<file path="config.mk">
export PLATFORM = asap7
export DESIGN_NAME = ksa_flat
export DESIGN_NICKNAME = d
export VERILOG_FILES = /design/src/rtl/ksa_if.sv /design/src/rtl/ksa.sv /design/src/flat_wrapper.sv
export SDC_FILE = /design/constraint.sdc
export NUM_CORES = 1
export LEC_CHECK = 0
export ABC_CLOCK_PERIOD_IN_PS = 330
export BUFFER_PORTS_ARGS = -buffer_cell BUFx3_ASAP7_75t_R
export CAP_MARGIN = 25
export CELL_PAD_IN_SITES_DETAIL_PLACEMENT = 1
export CELL_PAD_IN_SITES_GLOBAL_PLACEMENT = 2
export CORE_MARGIN = 0.75
export CORE_UTILIZATION = 34
export CORNER = BC
export DETAILED_ROUTE_END_ITERATION = 12
export GPL_TIMING_DRIVEN = 0
export PLACE_DENSITY = 0.88
export RECOVER_POWER = 25
export SETUP_SLACK_MARGIN = 15.0
export SLEW_MARGIN = 20
export SYNTH_ARGS = -nofsm -noshare
export SYNTH_HDL_FRONTEND = slang
export SYNTH_SLANG_ARGS = --single-unit
</file>
<file path="constraint.sdc">
# times in ps, capacitances in fF
create_clock -name clk -period 330 [get_ports clk]
set_input_delay 16.5 -clock clk [delete_from_list [all_inputs] [get_ports clk]]
set_output_delay 16.5 -clock clk [all_outputs]
set_load 1 [all_outputs]
</file>
<file path="src/rtl/ksa_if.sv">
// Request/memory bundle between the sequencing controller, the ARC4 key-scheduling
// stage and the 256x8 S memory. The slave side is the ksa block itself.
interface ksa_if #(
   parameter int KEY_BYTES = 3
);
   logic                   en;
   logic                   rdy;
   logic [8*KEY_BYTES-1:0] key;
   logic [7:0]             addr;
   logic [7:0]             rddata;
   logic [7:0]             wrdata;
   logic                   wren;

   modport master (
      output en, key, rddata,
      input  rdy, addr, wrdata, wren
   );

   modport slave (
      input  en, key, rddata,
      output rdy, addr, wrdata, wren
   );
endinterface

</file>
<file path="src/rtl/ksa.sv">
// ARC4 key-scheduling stage operating on an external 256x8 S memory (1-cycle read latency).
// Optional macro KSA_SKIP_SELF_SWAP_EN: skip both writes of an iteration when j equals i.
module ksa #(
   parameter int KEY_BYTES = 3
) (
   input  logic  clk,
   input  logic  rst_n,
   ksa_if.slave  bus
);

   localparam int KW = (KEY_BYTES > 1) ? $clog2(KEY_BYTES) : 1;

   typedef enum logic [2:0] {
      IDLE    = 3'd0,
      READ_I  = 3'd1,
      LOAD_I  = 3'd2,
      READ_J  = 3'd3,
      LOAD_J  = 3'd4,
      WRITE_I = 3'd5,
      WRITE_J = 3'd6
   } state_t;

   state_t                 state_q, state_d;
   state_t                 after_iter_s;
   logic [7:0]             i_q, i_d;
   logic [7:0]             j_q, j_d;
   logic [7:0]             si_q, si_d;
   logic [7:0]             sj_q, sj_d;
   logic [KW-1:0]          kidx_q, kidx_d;
   logic [8*KEY_BYTES-1:0] key_q, key_d;
   logic                   rdy_q, rdy_d;
   logic                   wren_q, wren_d;
   logic [7:0]             addr_q, addr_d;
   logic [7:0]             wrdata_q, wrdata_d;
   logic [7:0]             i_next_s;
   logic [KW-1:0]          kidx_next_s;

   // Byte idx of the latched key, byte 0 being the most significant one.
   function automatic logic [7:0] key_byte(input logic [8*KEY_BYTES-1:0] k,
                                           input logic [KW-1:0] idx);
      logic [7:0] b_sel;
      b_sel = 8'd0;
      for (int b = 0; b < KEY_BYTES; b++) begin
         b_sel = (idx == KW'(b)) ? k[8*(KEY_BYTES-1-b) +: 8] : b_sel;
      end
      return b_sel;
   endfunction

   // Next-state, datapath update and registered-output decode.
   always_comb begin
      state_d     = state_q;
      i_d         = i_q;
      j_d         = j_q;
      si_d        = si_q;
      sj_d        = sj_q;
      kidx_d      = kidx_q;
      key_d       = key_q;
      i_next_s    = i_q + 8'd1;
      kidx_next_s = (kidx_q == KW'(KEY_BYTES-1)) ? {KW{1'b0}} : kidx_q + KW'(1);
      after_iter_s = (i_q == 8'd255) ? IDLE : READ_I;

      case (state_q)
         IDLE: begin
            if (bus.en) begin
               key_d   = bus.key;
               i_d     = 8'd0;
               j_d     = 8'd0;
               kidx_d  = {KW{1'b0}};
               state_d = READ_I;
            end else begin
               state_d = IDLE;
            end
         end
         READ_I:  state_d = LOAD_I;
         LOAD_I: begin
            si_d    = bus.rddata;
            j_d     = j_q + bus.rddata + key_byte(key_q, kidx_q);
            state_d = READ_J;
         end
         READ_J:  state_d = LOAD_J;
         LOAD_J: begin
            sj_d = bus.rddata;
`ifdef KSA_SKIP_SELF_SWAP_EN
            if (j_q == i_q) begin
               i_d     = i_next_s;
               kidx_d  = kidx_next_s;
               state_d = after_iter_s;
            end else begin
               state_d = WRITE_I;
            end
`else
            state_d = WRITE_I;
`endif
         end
         WRITE_I: state_d = WRITE_J;
         WRITE_J: begin
            i_d     = i_next_s;
            kidx_d  = kidx_next_s;
            state_d = after_iter_s;
         end
         default: state_d = IDLE;
      endcase

      // Outputs are registered, so they are decoded from the state being entered.
      case (state_d)
         READ_I, WRITE_I: addr_d = i_d;
         READ_J, WRITE_J: addr_d = j_d;
         default:         addr_d = 8'd0;
      endcase

      case (state_d)
         WRITE_I: wrdata_d = sj_d;
         WRITE_J: wrdata_d = si_d;
         default: wrdata_d = 8'd0;
      endcase

      wren_d = (state_d == WRITE_I) || (state_d == WRITE_J);
      rdy_d  = (state_d == IDLE);
   end

   // State, datapath and output registers with synchronous reset.
   always_ff @(posedge clk) begin
      if (rst_n) begin
         state_q  <= IDLE;
         i_q      <= 8'd0;
         j_q      <= 8'd0;
         si_q     <= 8'd0;
         sj_q     <= 8'd0;
         kidx_q   <= {KW{1'b0}};
         key_q    <= {(8*KEY_BYTES){1'b0}};
         rdy_q    <= 1'b1;
         wren_q   <= 1'b0;
         addr_q   <= 8'd0;
         wrdata_q <= 8'd0;
      end else begin
         state_q  <= state_d;
         i_q      <= i_d;
         j_q      <= j_d;
         si_q     <= si_d;
         sj_q     <= sj_d;
         kidx_q   <= kidx_d;
         key_q    <= key_d;
         rdy_q    <= rdy_d;
         wren_q   <= wren_d;
         addr_q   <= addr_d;
         wrdata_q <= wrdata_d;
      end
   end

   assign bus.rdy    = rdy_q;
   assign bus.wren   = wren_q;
   assign bus.addr   = addr_q;
   assign bus.wrdata = wrdata_q;

endmodule

</file>
<file path="src/flat_wrapper.sv">
// flat-port wrapper written by rule: the top's interface ports become plain ports
module ksa_flat 
#(
   parameter int KEY_BYTES = 3
)
  (clk, rst_n, bus_en, bus_key, bus_rddata, bus_rdy, bus_addr, bus_wrdata, bus_wren);
  ksa_if #(.KEY_BYTES(KEY_BYTES)) bus_i ();
  input  logic clk;
  input  logic rst_n;
  input wire logic [$bits(bus_i.en)-1:0] bus_en;
  input wire logic [$bits(bus_i.key)-1:0] bus_key;
  input wire logic [$bits(bus_i.rddata)-1:0] bus_rddata;
  output wire logic [$bits(bus_i.rdy)-1:0] bus_rdy;
  output wire logic [$bits(bus_i.addr)-1:0] bus_addr;
  output wire logic [$bits(bus_i.wrdata)-1:0] bus_wrdata;
  output wire logic [$bits(bus_i.wren)-1:0] bus_wren;
  assign bus_i.en = bus_en;
  assign bus_i.key = bus_key;
  assign bus_i.rddata = bus_rddata;
  assign bus_rdy = bus_i.rdy;
  assign bus_addr = bus_i.addr;
  assign bus_wrdata = bus_i.wrdata;
  assign bus_wren = bus_i.wren;
  ksa #(.KEY_BYTES(KEY_BYTES)) u_core (.clk(clk), .rst_n(rst_n), .bus(bus_i));
endmodule
</file>
==> After elaboration in Yosys (flattened, before gate mapping) <==
Index checks and enable logic that the tools add are counted.
{ "totals": {"regBits": 79, "inputBits": 35, "out_inout_bits": 18, "wordCells": 55} }
{ "op_classes": {"n_addsub": 4, "eq_ne": 14, "muxes": 17, "reduce_logical": 9} }
{ "op_table": {"columns": ["cell", "n"], "rows": [
  ["$pmux 8 s2", 4],
  ["$mux 8", 7],
  ["$pmux 3 s7", 1],
  ["$add 8x8->8", 2],
  ["$eq 3x3->1 const B", 5],
  ["$eq 3x2->1 const B", 3],
  ["$add 8x1->8 const B", 1],
  ["$eq 8x8->1 const B", 1],
  ["$eq 3x1->1 const B", 2],
  ["$logic_not 3->1", 2],
  ["$mux 2", 2],
  ["$pmux 2 s2", 1],
  ["$reduce_and 2->1", 2],
  ["$reduce_or 2->1", 2],
  ["$add 2x1->2 const B", 1],
  ["$eq 2x1->1 const B", 1],
  ["$eq 2x2->1 const B", 1],
  ["$logic_not 2->1", 1],
  ["$mux 1", 2],
  ["$ne 2x2->1 const B", 1],
  ["$reduce_bool 2->1", 1],
  ["$logic_or 1x1->1", 1]
]} }

==> Depth between registers and ports, before layout <==
Gate-level depths: netlist (run 1).
{ "depth": {"depth_word": 7, "mapped_depth": 15, "depth_no_buf": 13} }

==> Worst setup path after synthesis (run 1) <==
No wires, ideal clock.
{ "synth_timing": {"path_type": "reg-to-reg", "start": "reg u_core.kidx_q[0]", "end": "reg u_core.addr_q[7], in the netlist u_core.bus.addr[7]", "setup_ps": 14.2, "arrival_time_ps": 365.2, "required_ps": 315.8, "slack_ps": -49.4, "stages_incl_launch_ff": 16, "period_less_slack_ps": 379.4, "path_cell_list": "DFFHQNx1 > BUFx2 > BUFx2 > NAND2x1 > OA211x2 > AOI21x1 > FAx1 > AND3x1 > FAx1 > MAJx2 > MAJx2 > MAJx2 > MAJx2 > XNOR2x2 > NAND2x1 > AOI21x1"} }
{ "synth_via": {"elab_chain_len": 7} }
{ "synth_lines": {"columns": ["item", "line_no", "rtl"], "rows": [
  ["start: declaration", "ksa.sv:29", "logic [KW-1:0] kidx_q, kidx_d;"],
  ["start signal: assignment", "ksa.sv:129", "kidx_q <= {KW{1'b0}};"],
  ["start signal: assignment", "ksa.sv:141", "kidx_q <= kidx_d;"],
  ["$logic_not 2->1", "ksa.sv:44", "b_sel = (idx == KW'(b)) ? k[8*(KEY_BYTES-1-b) +: 8] : b_sel;"],
  ["$mux 8 (2 in a row)", "ksa.sv:44", null],
  ["$mux 8 *", "ksa.sv:44", null],
  ["$add 8x8->8 *", "ksa.sv:77", "j_d = j_q + bus.rddata + key_byte(key_q, kidx_q);"],
  ["$pmux 8 s2 *", "ksa.sv:62", "case (state_q)"],
  ["$pmux 8 s2 *", "ksa.sv:105", "case (state_d)"],
  ["end signal: assignment", "ksa.sv:145", "addr_q <= addr_d;"],
  ["end: declaration", "ksa.sv:33", "logic [7:0] addr_q, addr_d;"]
]} }
Every way passes the cells marked *; elsewhere a longest branch is shown, timed or not.
A chain may end at the register's enable or synchronous reset.

==> Worst setup path in the final report (run 1) <==
{ "layout_timing": {"start": "reg u_core.kidx_q[0]", "end": "reg u_core.j_q[7]"} }
{ "layout_via": {"elab_chain_len": 6} }
{ "layout_lines": {"columns": ["item", "line_no", "rtl"], "rows": [
  ["$logic_not 2->1", "ksa.sv:44", null],
  ["$mux 8 (2 in a row)", "ksa.sv:44", null],
  ["$mux 8 *", "ksa.sv:44", null],
  ["$add 8x8->8 *", "ksa.sv:77", null],
  ["$pmux 8 s2 *", "ksa.sv:62", null],
  ["end signal: assignment", "ksa.sv:138", "j_q <= j_d;"],
  ["end: declaration", "ksa.sv:26", "logic [7:0] j_q, j_d;"]
]} }
Marks and branches as above.

==> results of run 1 <==
-- layer usage --
| metal | track usage, % | wire length (um) | part of all wire, % | vias up |
|---|---|---|---|---|
| M1 | - | - | - | 1654 |
| M2 | 16.7 | 472 | 39 | 2219 |
| M3 | 17.5 | 651 | 53 | 146 |
| M4 | 2.70 | 68 | 5.6 | 37 |
| M5 | 1.84 | 30 | 2.5 | 0 |
| M6 | 0 | 0 | 0 | 0 |
| M7 | 0 | 0 | 0 | - |
-- sequential cells by signal, indices dropped and copies added (netlist names) --
name and flops:
u_core.bus.addr 8, u_core.bus.wren 1, u_core.kidx_q 2, u_core.bus.rdy 1, u_core.bus.wrdata 8, u_core.si_q 8
u_core.state_q 3, u_core.key_q 24, u_core.i_q 8, u_core.j_q 8
-- logic make-up (layout without fill, tap and decap cells) --
kind of cell	count (synthesis)	after routing	synth area share, %
flip-flops	71	71	39.0
AO/OA/AOI/OAI	111	111	23.4
AND/OR/NAND/NOR	126	126	21.0
adder cells (fa/ha/maj)	13	13	4.17
XOR/XNOR	14	14	4.23
buffers and inverters	82	226	8.23
-- worst max-delay path, delay by kind of cell (launching register included) --
kind | cells | cell delay [ps]
XOR/XNOR | 1 | 23
AO/OA/AOI/OAI | 3 | 52
flip-flops | 1 | 44
AND/OR/NAND/NOR | 3 | 38
adder cells (fa/ha/maj) | 6 | 152
buffers and inverters | 2 | 30
-- synth_stat cells (all sizes together), types with 7 or more instances --
| library cell | count | area (um^2) |
|---|---|---|
| DFFHQN | 71 | 20.7 |
| INV | 59 | 2.61 |
| OA211 | 48 | 5.60 |
| NAND2 | 44 | 3.91 |
| AND2 | 25 | 2.19 |
| BUF | 23 | 1.76 |
| AO21 | 19 | 1.66 |
| OR2 | 19 | 1.66 |
| OA21 | 13 | 1.33 |
| OR3 | 13 | 1.14 |
| AND3 | 11 | 0.962 |
| NOR2 | 10 | 0.875 |
| OAI21 | 10 | 1.17 |
| XNOR2 | 10 | 1.60 |
| AOI21 | 9 | 1.05 |
| FA | 7 | 1.43 |
-- what timing repair did --
action                     CTS  global route
setup endpoints to repair   10             8
gates resized for setup      4             1
hold buffers                57             2
hold endpoints to repair    41             4
pin swaps                   10             7
setup buffers               12             7
-- final cells by class --
cell class                      count  area share (%)
Tap cell                           92            3.94
Clock buffer                       14            2.25
Inverter                           59            3.83
Buffer                             23            2.97
Multi-Input combinational cell    264            41.6
Sequential cell                    71            30.4
Timing Repair Buffer              130            15.0
-- cells in the final DEF (no fill, tap or decap), types with 13 or more instances in the layout --
master    instances
BUFx2            98
OA21x2           13
OR2x2            19
DFFHQNx1         71
OR3x1            13
BUFx3            54
INVx1            58
OA211x2          48
AND2x2           25
AO21x1           16
NAND2x1          41
-- power by group --
part	internal, mW	leakage [nW]	switching (mW)
logic	0.150	33.7	0.117
clock network	0.107	1.17	0.109
registers	0.355	11.6	0.0118
total	0.612	46.4	0.238
-- final timing paths --
path                          from             end  slack, ps  cells past startpoint
setup / recovery  u_core.kidx_q[0]   u_core.j_q[7]        -24                     15
hold / removal       bus_rddata[4]  u_core.si_q[4]          3                      3
setup reg to reg  u_core.kidx_q[0]   u_core.j_q[7]        -24                     15
hold reg to reg      u_core.j_q[7]   u_core.j_q[7]         51                      2
-- metrics by stage --
step	setup TNS [ps]	hold slack (ps)	total power, mW	worst slack [ps]	cells
CTS	-68.0	0.962	0.845	-23.3	644
detailed placement	-222	38.2	0.609	-56.4	561
global route	-110	0.373	0.875	-33.9	653
global placement	-204	38.1	0.607	-54.3	561
floorplan	-95.5	27.2	0.571	-33.2	417
finish	-70.6	2.97	0.850	-24.1	653
==> results.cfg, run 1 <==
[worst_setup_path]
critPathSlowestCell = FAx1
path_class = flop to flop
cp.arrival_ps = 390
cpPeakStageDelay_ps = 47
critPathLaunchType = flop
cp-end-kind = flop
cp_common_cell = MAJx2
crit_chain = BUFx6f > BUFx12f > NAND2x2 > OA211x2 > AOI21x1 > FAx1 > AND3x1 > FAx1 > MAJx2 > MAJx2 > MAJx2 > MAJx2 > XNOR2x2 > NAND2x2 > AOI21x1
crit_required_ps = 366
critPathMaxFanout = 5

[timing]
finalHoldViolations = 0
setup_ws_ps = -24.1
grt_setup_unrepaired = true
skew_ps = 2.95
finalCritPeriodShare_pct = 107
slew_viol_final = 0
worst_pin_slew_ps = 58.8
setup_viol_count_final = 4
fmax_mhz = 2820
post-route-min-period_ps = 354
max_slew_margin_pct = 81.6

[routing]
first_pass_iters = 4
vias = 4056
post_drt_wl_per_cell_um = 1.87
drcViolationCount = 0
vias_per_cell = 6.21
final_antenna_net_count = 0
drt_iter0_drc = 67
drt-total-wl_um = 1220

[die]
die_w_um = 14
pin_count = 53
start_util_pct = 34.3
dieArea_um2 = 196
num_rows = 46
core_um2 = 155
die_h_um = 14

[logic_synthesis]
yosys_most_used_dff = DFFHQNx1
avgSynthCellArea_um2 = 0.127
netlist_instances = 417
synth_nets = 459
syn-cell-area_um2 = 53.1
synth_warnings = 1
synth-seq-area-share_pct = 39.0
async_flop_share_pct = 0
ys_ff_latch = 71
synth_cell_types = 29

[placement]
placed_area_um2 = 60.6
hpwlAfterDp_um = 851
port_buffers = 52
gp_congestion = 0.565

[global_routing]
grt_usage_pct = 8.01
overflow = 0
grt_pass1_wl_um = 1960
grt_pass1_vias = 4035
grt_max_degree = 11

[finish]
drive_gt1_share_pct = 53.8
multi_input_area_um2 = 28.3
finish.utilization_pct = 44.0
diodes = 0
layout.nets = 600
regArea_um2 = 20.7
fin_area_um2 = 68.1
fillers = 1025
area_delta_synth_final_pct = 28.2

[clock_tree]
clockBufferDepth = 2
cts_buffers = 9
cts.sinks = 71
tritoncts = done
clk_pin_slew_worst_paths_ps = 16
cts_root_buf = BUFx4
clk_latency_ps = 47
h-tree-depth = 3

[power_and_ir_drop]
ir_drop_v = 0.00255
p_per_area_nw_per_um2 = 12500
power.leakage_nw = 46.4

[hold_path]
min_path_type = primary input to flop

[status]
status = finished, violations left
violations = negative setup slack

[job]
cap_violations = 0
No activity file was read; power rests on OpenSTA's default activity.
==> inputs of run 2 (changes only) <==
--- a/config.mk
+++ b/config.mk
@@ -14,7 +14,6 @@
 export CORE_UTILIZATION = 34
 export CORNER = BC
 export DETAILED_ROUTE_END_ITERATION = 12
-export GPL_TIMING_DRIVEN = 0
 export PLACE_DENSITY = 0.88
 export RECOVER_POWER = 25
 export SETUP_SLACK_MARGIN = 15.0
==> results.cfg, run 2 (synthesis gave the netlist of run 1 again) <==
[status]
status = finished, violations left
violations = negative setup slack

[worst_setup_path]
critPathLaunchType = flop
cp.buffers_inverters = 1
critPathSlowestCell = DFFHQNx2
critPathMaxFanout = 7
cpPeakStageDelay_ps = 52
cp_common_cell = MAJx2
crit_required_ps = 369
cp.arrival_ps = 370
cp-end-kind = flop
path_class = flop to flop
critical_path.top_delay_family = adder cells
crit_chain = NAND2x1 > OA211x2 > AO21x1 > FAx1 > INVx1 > FAx1 > MAJx2 > MAJx2 > MAJx2 > MAJx2 > XNOR2x2 > NAND2x2 > AOI21x1

[power_and_ir_drop]
pwr-share-clk_pct = 33.1
intPower_uw = 694
p_sw_share_pct = 26.7
ir_drop_v = 0.00281
power.leakage_nw = 47.0
power.switching_uw = 253
combPwrFrac_pct = 27.8
power.total_uw = 947
power.share.sequential_pct = 39.0
p_per_area_nw_per_um2 = 13800

[timing]
finalCritPeriodShare_pct = 100
setup_ws_ps = -1.41
slew_viol_final = 0
grt_setup_unrepaired = true
fmax_mhz = 3020
worst_pin_slew_ps = 108
post-route-min-period_ps = 331
max_slew_margin_pct = 66.2
skew_ps = 2.81
setup_viol_count_final = 2
finalHoldViolations = 0

[global_routing]
busiest_layer = M3
grt_max_degree = 37
use_m4_pct = 2.21
grt_pass1_wl_um = 1960
grt_pass1_vias = 4128
grt_usage_pct = 7.96
grtUsagem2_pct = 16.1
use_m3_pct = 17.8
overflow = 0

[placement]
port_buffers = 52
placed_area_um2 = 59.9
hpwlAfterDp_um = 826
gp_congestion = 0.557

[die]
num_rows = 46
core_um2 = 155
dieArea_um2 = 196
die_w_um = 14
start_util_pct = 34.3
die_h_um = 14
pin_count = 53

[routing]
drt-total-wl_um = 1220
first_pass_iters = 4
wl_m3_um = 644
drcViolationCount = 0
post_drt_wl_per_cell_um = 1.87
vias = 4057
vias_per_cell = 6.22
dr_wl_m4_um = 72
final_antenna_net_count = 0
drt-m2-wl_um = 471
drt_iter0_drc = 84

[hold_path]
min_path_type = primary input to flop

[finish]
layout.nets = 597
drive_gt1_share_pct = 53.6
layout_common_cells = BUFx2 (88), DFFHQNx1 (70), BUFx3 (59)
area_delta_synth_final_pct = 29.5
finish.utilization_pct = 44.4
fin_area_um2 = 68.8
diodes = 0
mostFrequentLayoutCell = BUFx2
largest_register_ffs = 24
top_register = u_core.key_q

[clock_tree]
h-tree-depth = 3
clk_pin_slew_worst_paths_ps = 19
clockBufferDepth = 2
tritoncts = done
cts_root_buf = BUFx4
cts_buffers = 9
cts.sinks = 71
clk_latency_ps = 48

[job]
cap_violations = 0
run 2: changes by cell type in the layout (fill, tap and decap cells not counted), sizes merged:
cell,change
BUF,-2
INV,+1
run 2: tightest hold or removal path, cell delays in order:
cell,delay [ps]
BUFx2,11
BUFx3,14
OA211x2,22
run 2: layer usage:
metal | up-vias | part of all wire [%]
M4 | 34 | 5.9
M1 | 1651 | -
M3 | 140 | 53
M5 | 0 | 2.3
M7 | - | 0
M2 | 2232 | 39
M6 | 0 | 0
run 2: repair_timing:
item | in CTS | in global routing
endpoints found under the setup margin | 8 | 9
setup buffers | 13 | 2
resized for setup | 4 | 3
pin swaps | 18 | 6
endpoints found under the hold margin | 49 | 3
hold buffers | 68 | 2
run 2: final cells by class:
| class | instances | area (um^2) |
|---|---|---|
| timing repair buffer | 150 | 12.0 |
| tap | 92 | 2.68 |
| multi-input combinational | 264 | 28.3 |
| sequential | 71 | 20.7 |
| clock inverter | 1 | 0.102 |
| clock buffer | 15 | 2.38 |
| fill | 1015 | 86.1 |
| inverter | 59 | 2.61 |
run 2: path summary, 6_finish.rpt:
| check | start | to | slack (ps) | depth (start not counted) |
|---|---|---|---|---|
| max | u_core.kidx_q[0] | u_core.j_q[7] | -1 | 13 |
| max reg2reg | u_core.kidx_q[0] | u_core.j_q[7] | -1 | 13 |
| min | bus_rddata[3] | u_core.bus.wrdata[3] | 3 | 3 |
| min reg2reg | u_core.j_q[7] | u_core.j_q[7] | 54 | 2 |
run 2: power by group through the flow:
stage	Clock (mW)	Sequential, mW	Combinational, mW
6_report	0.314	0.370	0.264
5_1_grt	0.324	0.371	0.275
4_1_cts	0.316	0.370	0.258
3_5_place_dp	0	0.382	0.228
3_3_place_gp	0	0.381	0.226
2_1_floorplan	0	0.377	0.194
run 2: through the flow:
step / setup slack, ps / instances / TNS [ps] / hold WS (ps)
floorplan: -33.2 / 417 / -95.5 / 27.2
detailed placement: -13.9 / 551 / -47.7 / 35.7
global placement: -5.15 / 551 / -10.3 / 35.2
finish: -1.41 / 652 / -1.93 / 2.54
global route: -12.7 / 652 / -37.1 / 0.850
CTS: -1.93 / 648 / -4.12 / 0.131
==> inputs of run 3 (changes only) <==
--- a/config.mk
+++ b/config.mk
@@ -5,6 +5,7 @@
 export SDC_FILE = /design/constraint.sdc
 export NUM_CORES = 1
 export LEC_CHECK = 0
+export ABC_AREA = 1
 export ABC_CLOCK_PERIOD_IN_PS = 330
 export BUFFER_PORTS_ARGS = -buffer_cell BUFx3_ASAP7_75t_R
 export CAP_MARGIN = 25
==> results.cfg, run 3 <==
[timing]
grt_setup_unrepaired = true
setup_viol_count_final = 1
post-route-min-period_ps = 331
slew_viol_final = 0
setup_ws_ps = -0.591
max_slew_margin_pct = 70.7
totalNegativeSetupSlack_ps = -0.591
finalCritPeriodShare_pct = 100
hold_slack_ps = 3.50
fmax_mhz = 3020
skew_ps = 3.38
finalHoldViolations = 0
worst_pin_slew_ps = 93.9

[clock_tree]
tritoncts = done
cts.sinks = 71
h-tree-depth = 3
cts_root_buf = BUFx4
clk_pin_slew_worst_paths_ps = 18
clockBufferDepth = 2
cts_buffers = 9
clk_latency_ps = 48

[logic_synthesis]
synth_warnings = 1
yosys.area.top_type = DFFHQNx1
async_flop_share_pct = 0
avgSynthCellArea_um2 = 0.127
synth_common_cells = INVx1 (74), DFFHQNx1 (71), NAND2x1 (36)
synth_cell_types = 34
synth.most_common_cell = INVx1
synth_top_area_share_pct = 38.8
syn-cell-area_um2 = 53.3
netlist_instances = 420
synth_nets = 462
yosys_most_used_dff = DFFHQNx1
ys_ff_latch = 71
ys_top_cells_by_area = DFFHQNx1 (39%), OA211x2 (6.1%), INVx1 (6.1%)
synth-seq-area-share_pct = 38.8

[worst_setup_path]
r2r_setup_slack_ps = -0.6
worst-path-stages = 16
critical_path.top_delay_family = adder cells
cp.buffers_inverters = 4
cp.arrival_ps = 365
r2r_cells = 16
cp-startpoint = u_core.kidx_q[1]
cp-end-kind = flop
crit_required_ps = 364
critPathSlowestCell = DFFHQNx2
crit_chain = INVx2 > NOR2x2 > BUFx6f > AO221x1 > FAx1 > INVx1 > FAx1 > INVx1 > NAND2x1 > AOI22x1 > AND2x2 > OAI22x1 > XNOR2x2 > OAI22x1 > NAND2x1 > AOI21x1
critPathMaxFanout = 6
cp-endpoint = u_core.bus.addr[7]
reg2reg_from = u_core.kidx_q[1]
rr_endpoint = u_core.bus.addr[7]
cpPeakStageDelay_ps = 51
path_class = flop to flop
critPathLaunchType = flop

[finish]
finish.utilization_pct = 43.6
fillers = 1040
drive_gt1_share_pct = 51.0
layoutNonFillerInstCount = 653
area_delta_synth_final_pct = 26.8
layout_common_cells = BUFx2 (77), INVx1 (71), DFFHQNx1 (69)
diodes = 0
fin_area_um2 = 67.6
mostFrequentLayoutCell = BUFx2
layout.nets = 598
top_register = u_core.key_q
largest_register_ffs = 24

[power_and_ir_drop]
power.total_uw = 905
power.leakage_nw = 44.1
p_per_area_nw_per_um2 = 13400
ir_drop_v = 0.00271

[die]
die_w_um = 14.0
num_rows = 46
pin_count = 53
die_h_um = 14.0
dieArea_um2 = 197
start_util_pct = 34.4
core_um2 = 155

[hold_path]
min_path_type = primary input to flop

[routing]
drt-m2-wl_um = 450
final_antenna_net_count = 0
dr_wl_m4_um = 62
drt-total-wl_um = 1130
post_drt_wl_per_cell_um = 1.73
routed.top_layer = M5
drcViolationCount = 0
vias_per_cell = 5.92
drt_iter0_drc = 46
first_pass_iters = 4
wl_m3_um = 594
vias = 3864

[global_routing]
grt_max_degree = 41
overflow = 0
grt_pass1_wl_um = 1840
grt_usage_pct = 7.48
grt_pass1_vias = 3937

[placement]
port_buffers = 52
gp_congestion = 0.558
dp.cells = 566
hpwlAfterDp_um = 811
preCtsSetupSlack_ps = -6.33
placed_area_um2 = 61.0

[status]
status = finished, violations left
violations = negative setup slack

[job]
cap_violations = 0
## run 3: kinds of logic (layout without fill, tap and decap cells)
family / Yosys count / after routing / synth area share, %
AO/OA/AOI/OAI: 122 / 122 / 25.9
AND/OR/NAND/NOR: 110 / 110 / 19.6
buffers and inverters: 99 / 240 / 9.65
flip-flops: 71 / 71 / 38.8
XOR/XNOR: 11 / 11 / 3.31
adder cells (fa/ha/maj): 7 / 7 / 2.68
## run 3: worst register-to-register path, delay by kind of cell (launching register included)
| family | cells | stage delay, ps |
|---|---|---|
| buffers and inverters | 4 | 58 |
| xor gates and xnor gates | 1 | 27 |
| and+or+nand+nor | 4 | 54 |
| DFF | 1 | 51 |
| adders and majority gates | 2 | 65 |
| AOI/OAI and AO/OA | 5 | 63 |
## run 3: power by group
group,internal (mW),leakage (nW),switching [mW],total (mW)
Combinational,0.160,31.4,0.161,0.321
Sequential,0.367,11.7,0.0174,0.385
Clock,0.0783,1.02,0.121,0.200
## run 3: what timing repair did
| action | in CTS | in global routing |
|---|---|---|
| gates cloned | 0 | 0 |
| hold buffers | 58 | 0 |
| hold endpoints to repair | 44 | 0 |
| setup buffers | 8 | 5 |
| pin swaps | 4 | 6 |
| setup endpoints to repair | 7 | 8 |
| resized for setup | 2 | 4 |
## run 3: cell type report
type / instances / area, um^2 / area share (%)
clock buffer: 10 / 0.991 / 1.47
inverter: 82 / 3.86 / 5.71
multi-input combinational: 250 / 27.5 / 40.7
sequential: 71 / 20.7 / 30.7
clock inverter: 6 / 0.437 / 0.647
timing repair buffer: 142 / 11.4 / 16.8
tap: 92 / 2.68 / 3.97
## run 3: worst min-delay path by stage
| stage | to | from | depth (start not counted) |
|---|---|---|---|
| 4_1_cts | u_core.si_q[6] | bus_rddata[6] | 3 |
| 3_3_place_gp | u_core.i_q[0] | rst_n | 2 |
| 5_1_grt | u_core.si_q[6] | bus_rddata[6] | 3 |
| 2_1_floorplan | u_core.i_q[0] | rst_n | 1 |
| 6_report | u_core.si_q[6] | bus_rddata[6] | 3 |
| 3_5_place_dp | u_core.i_q[0] | rst_n | 2 |
## run 3: routing by layer
layer	vias to the layer above	GRT usage (%)
M7	-	0
M6	0	0
M5	0	2.26
M4	33	2.00
M3	139	16.1
M2	2065	15.7
M1	1627	-
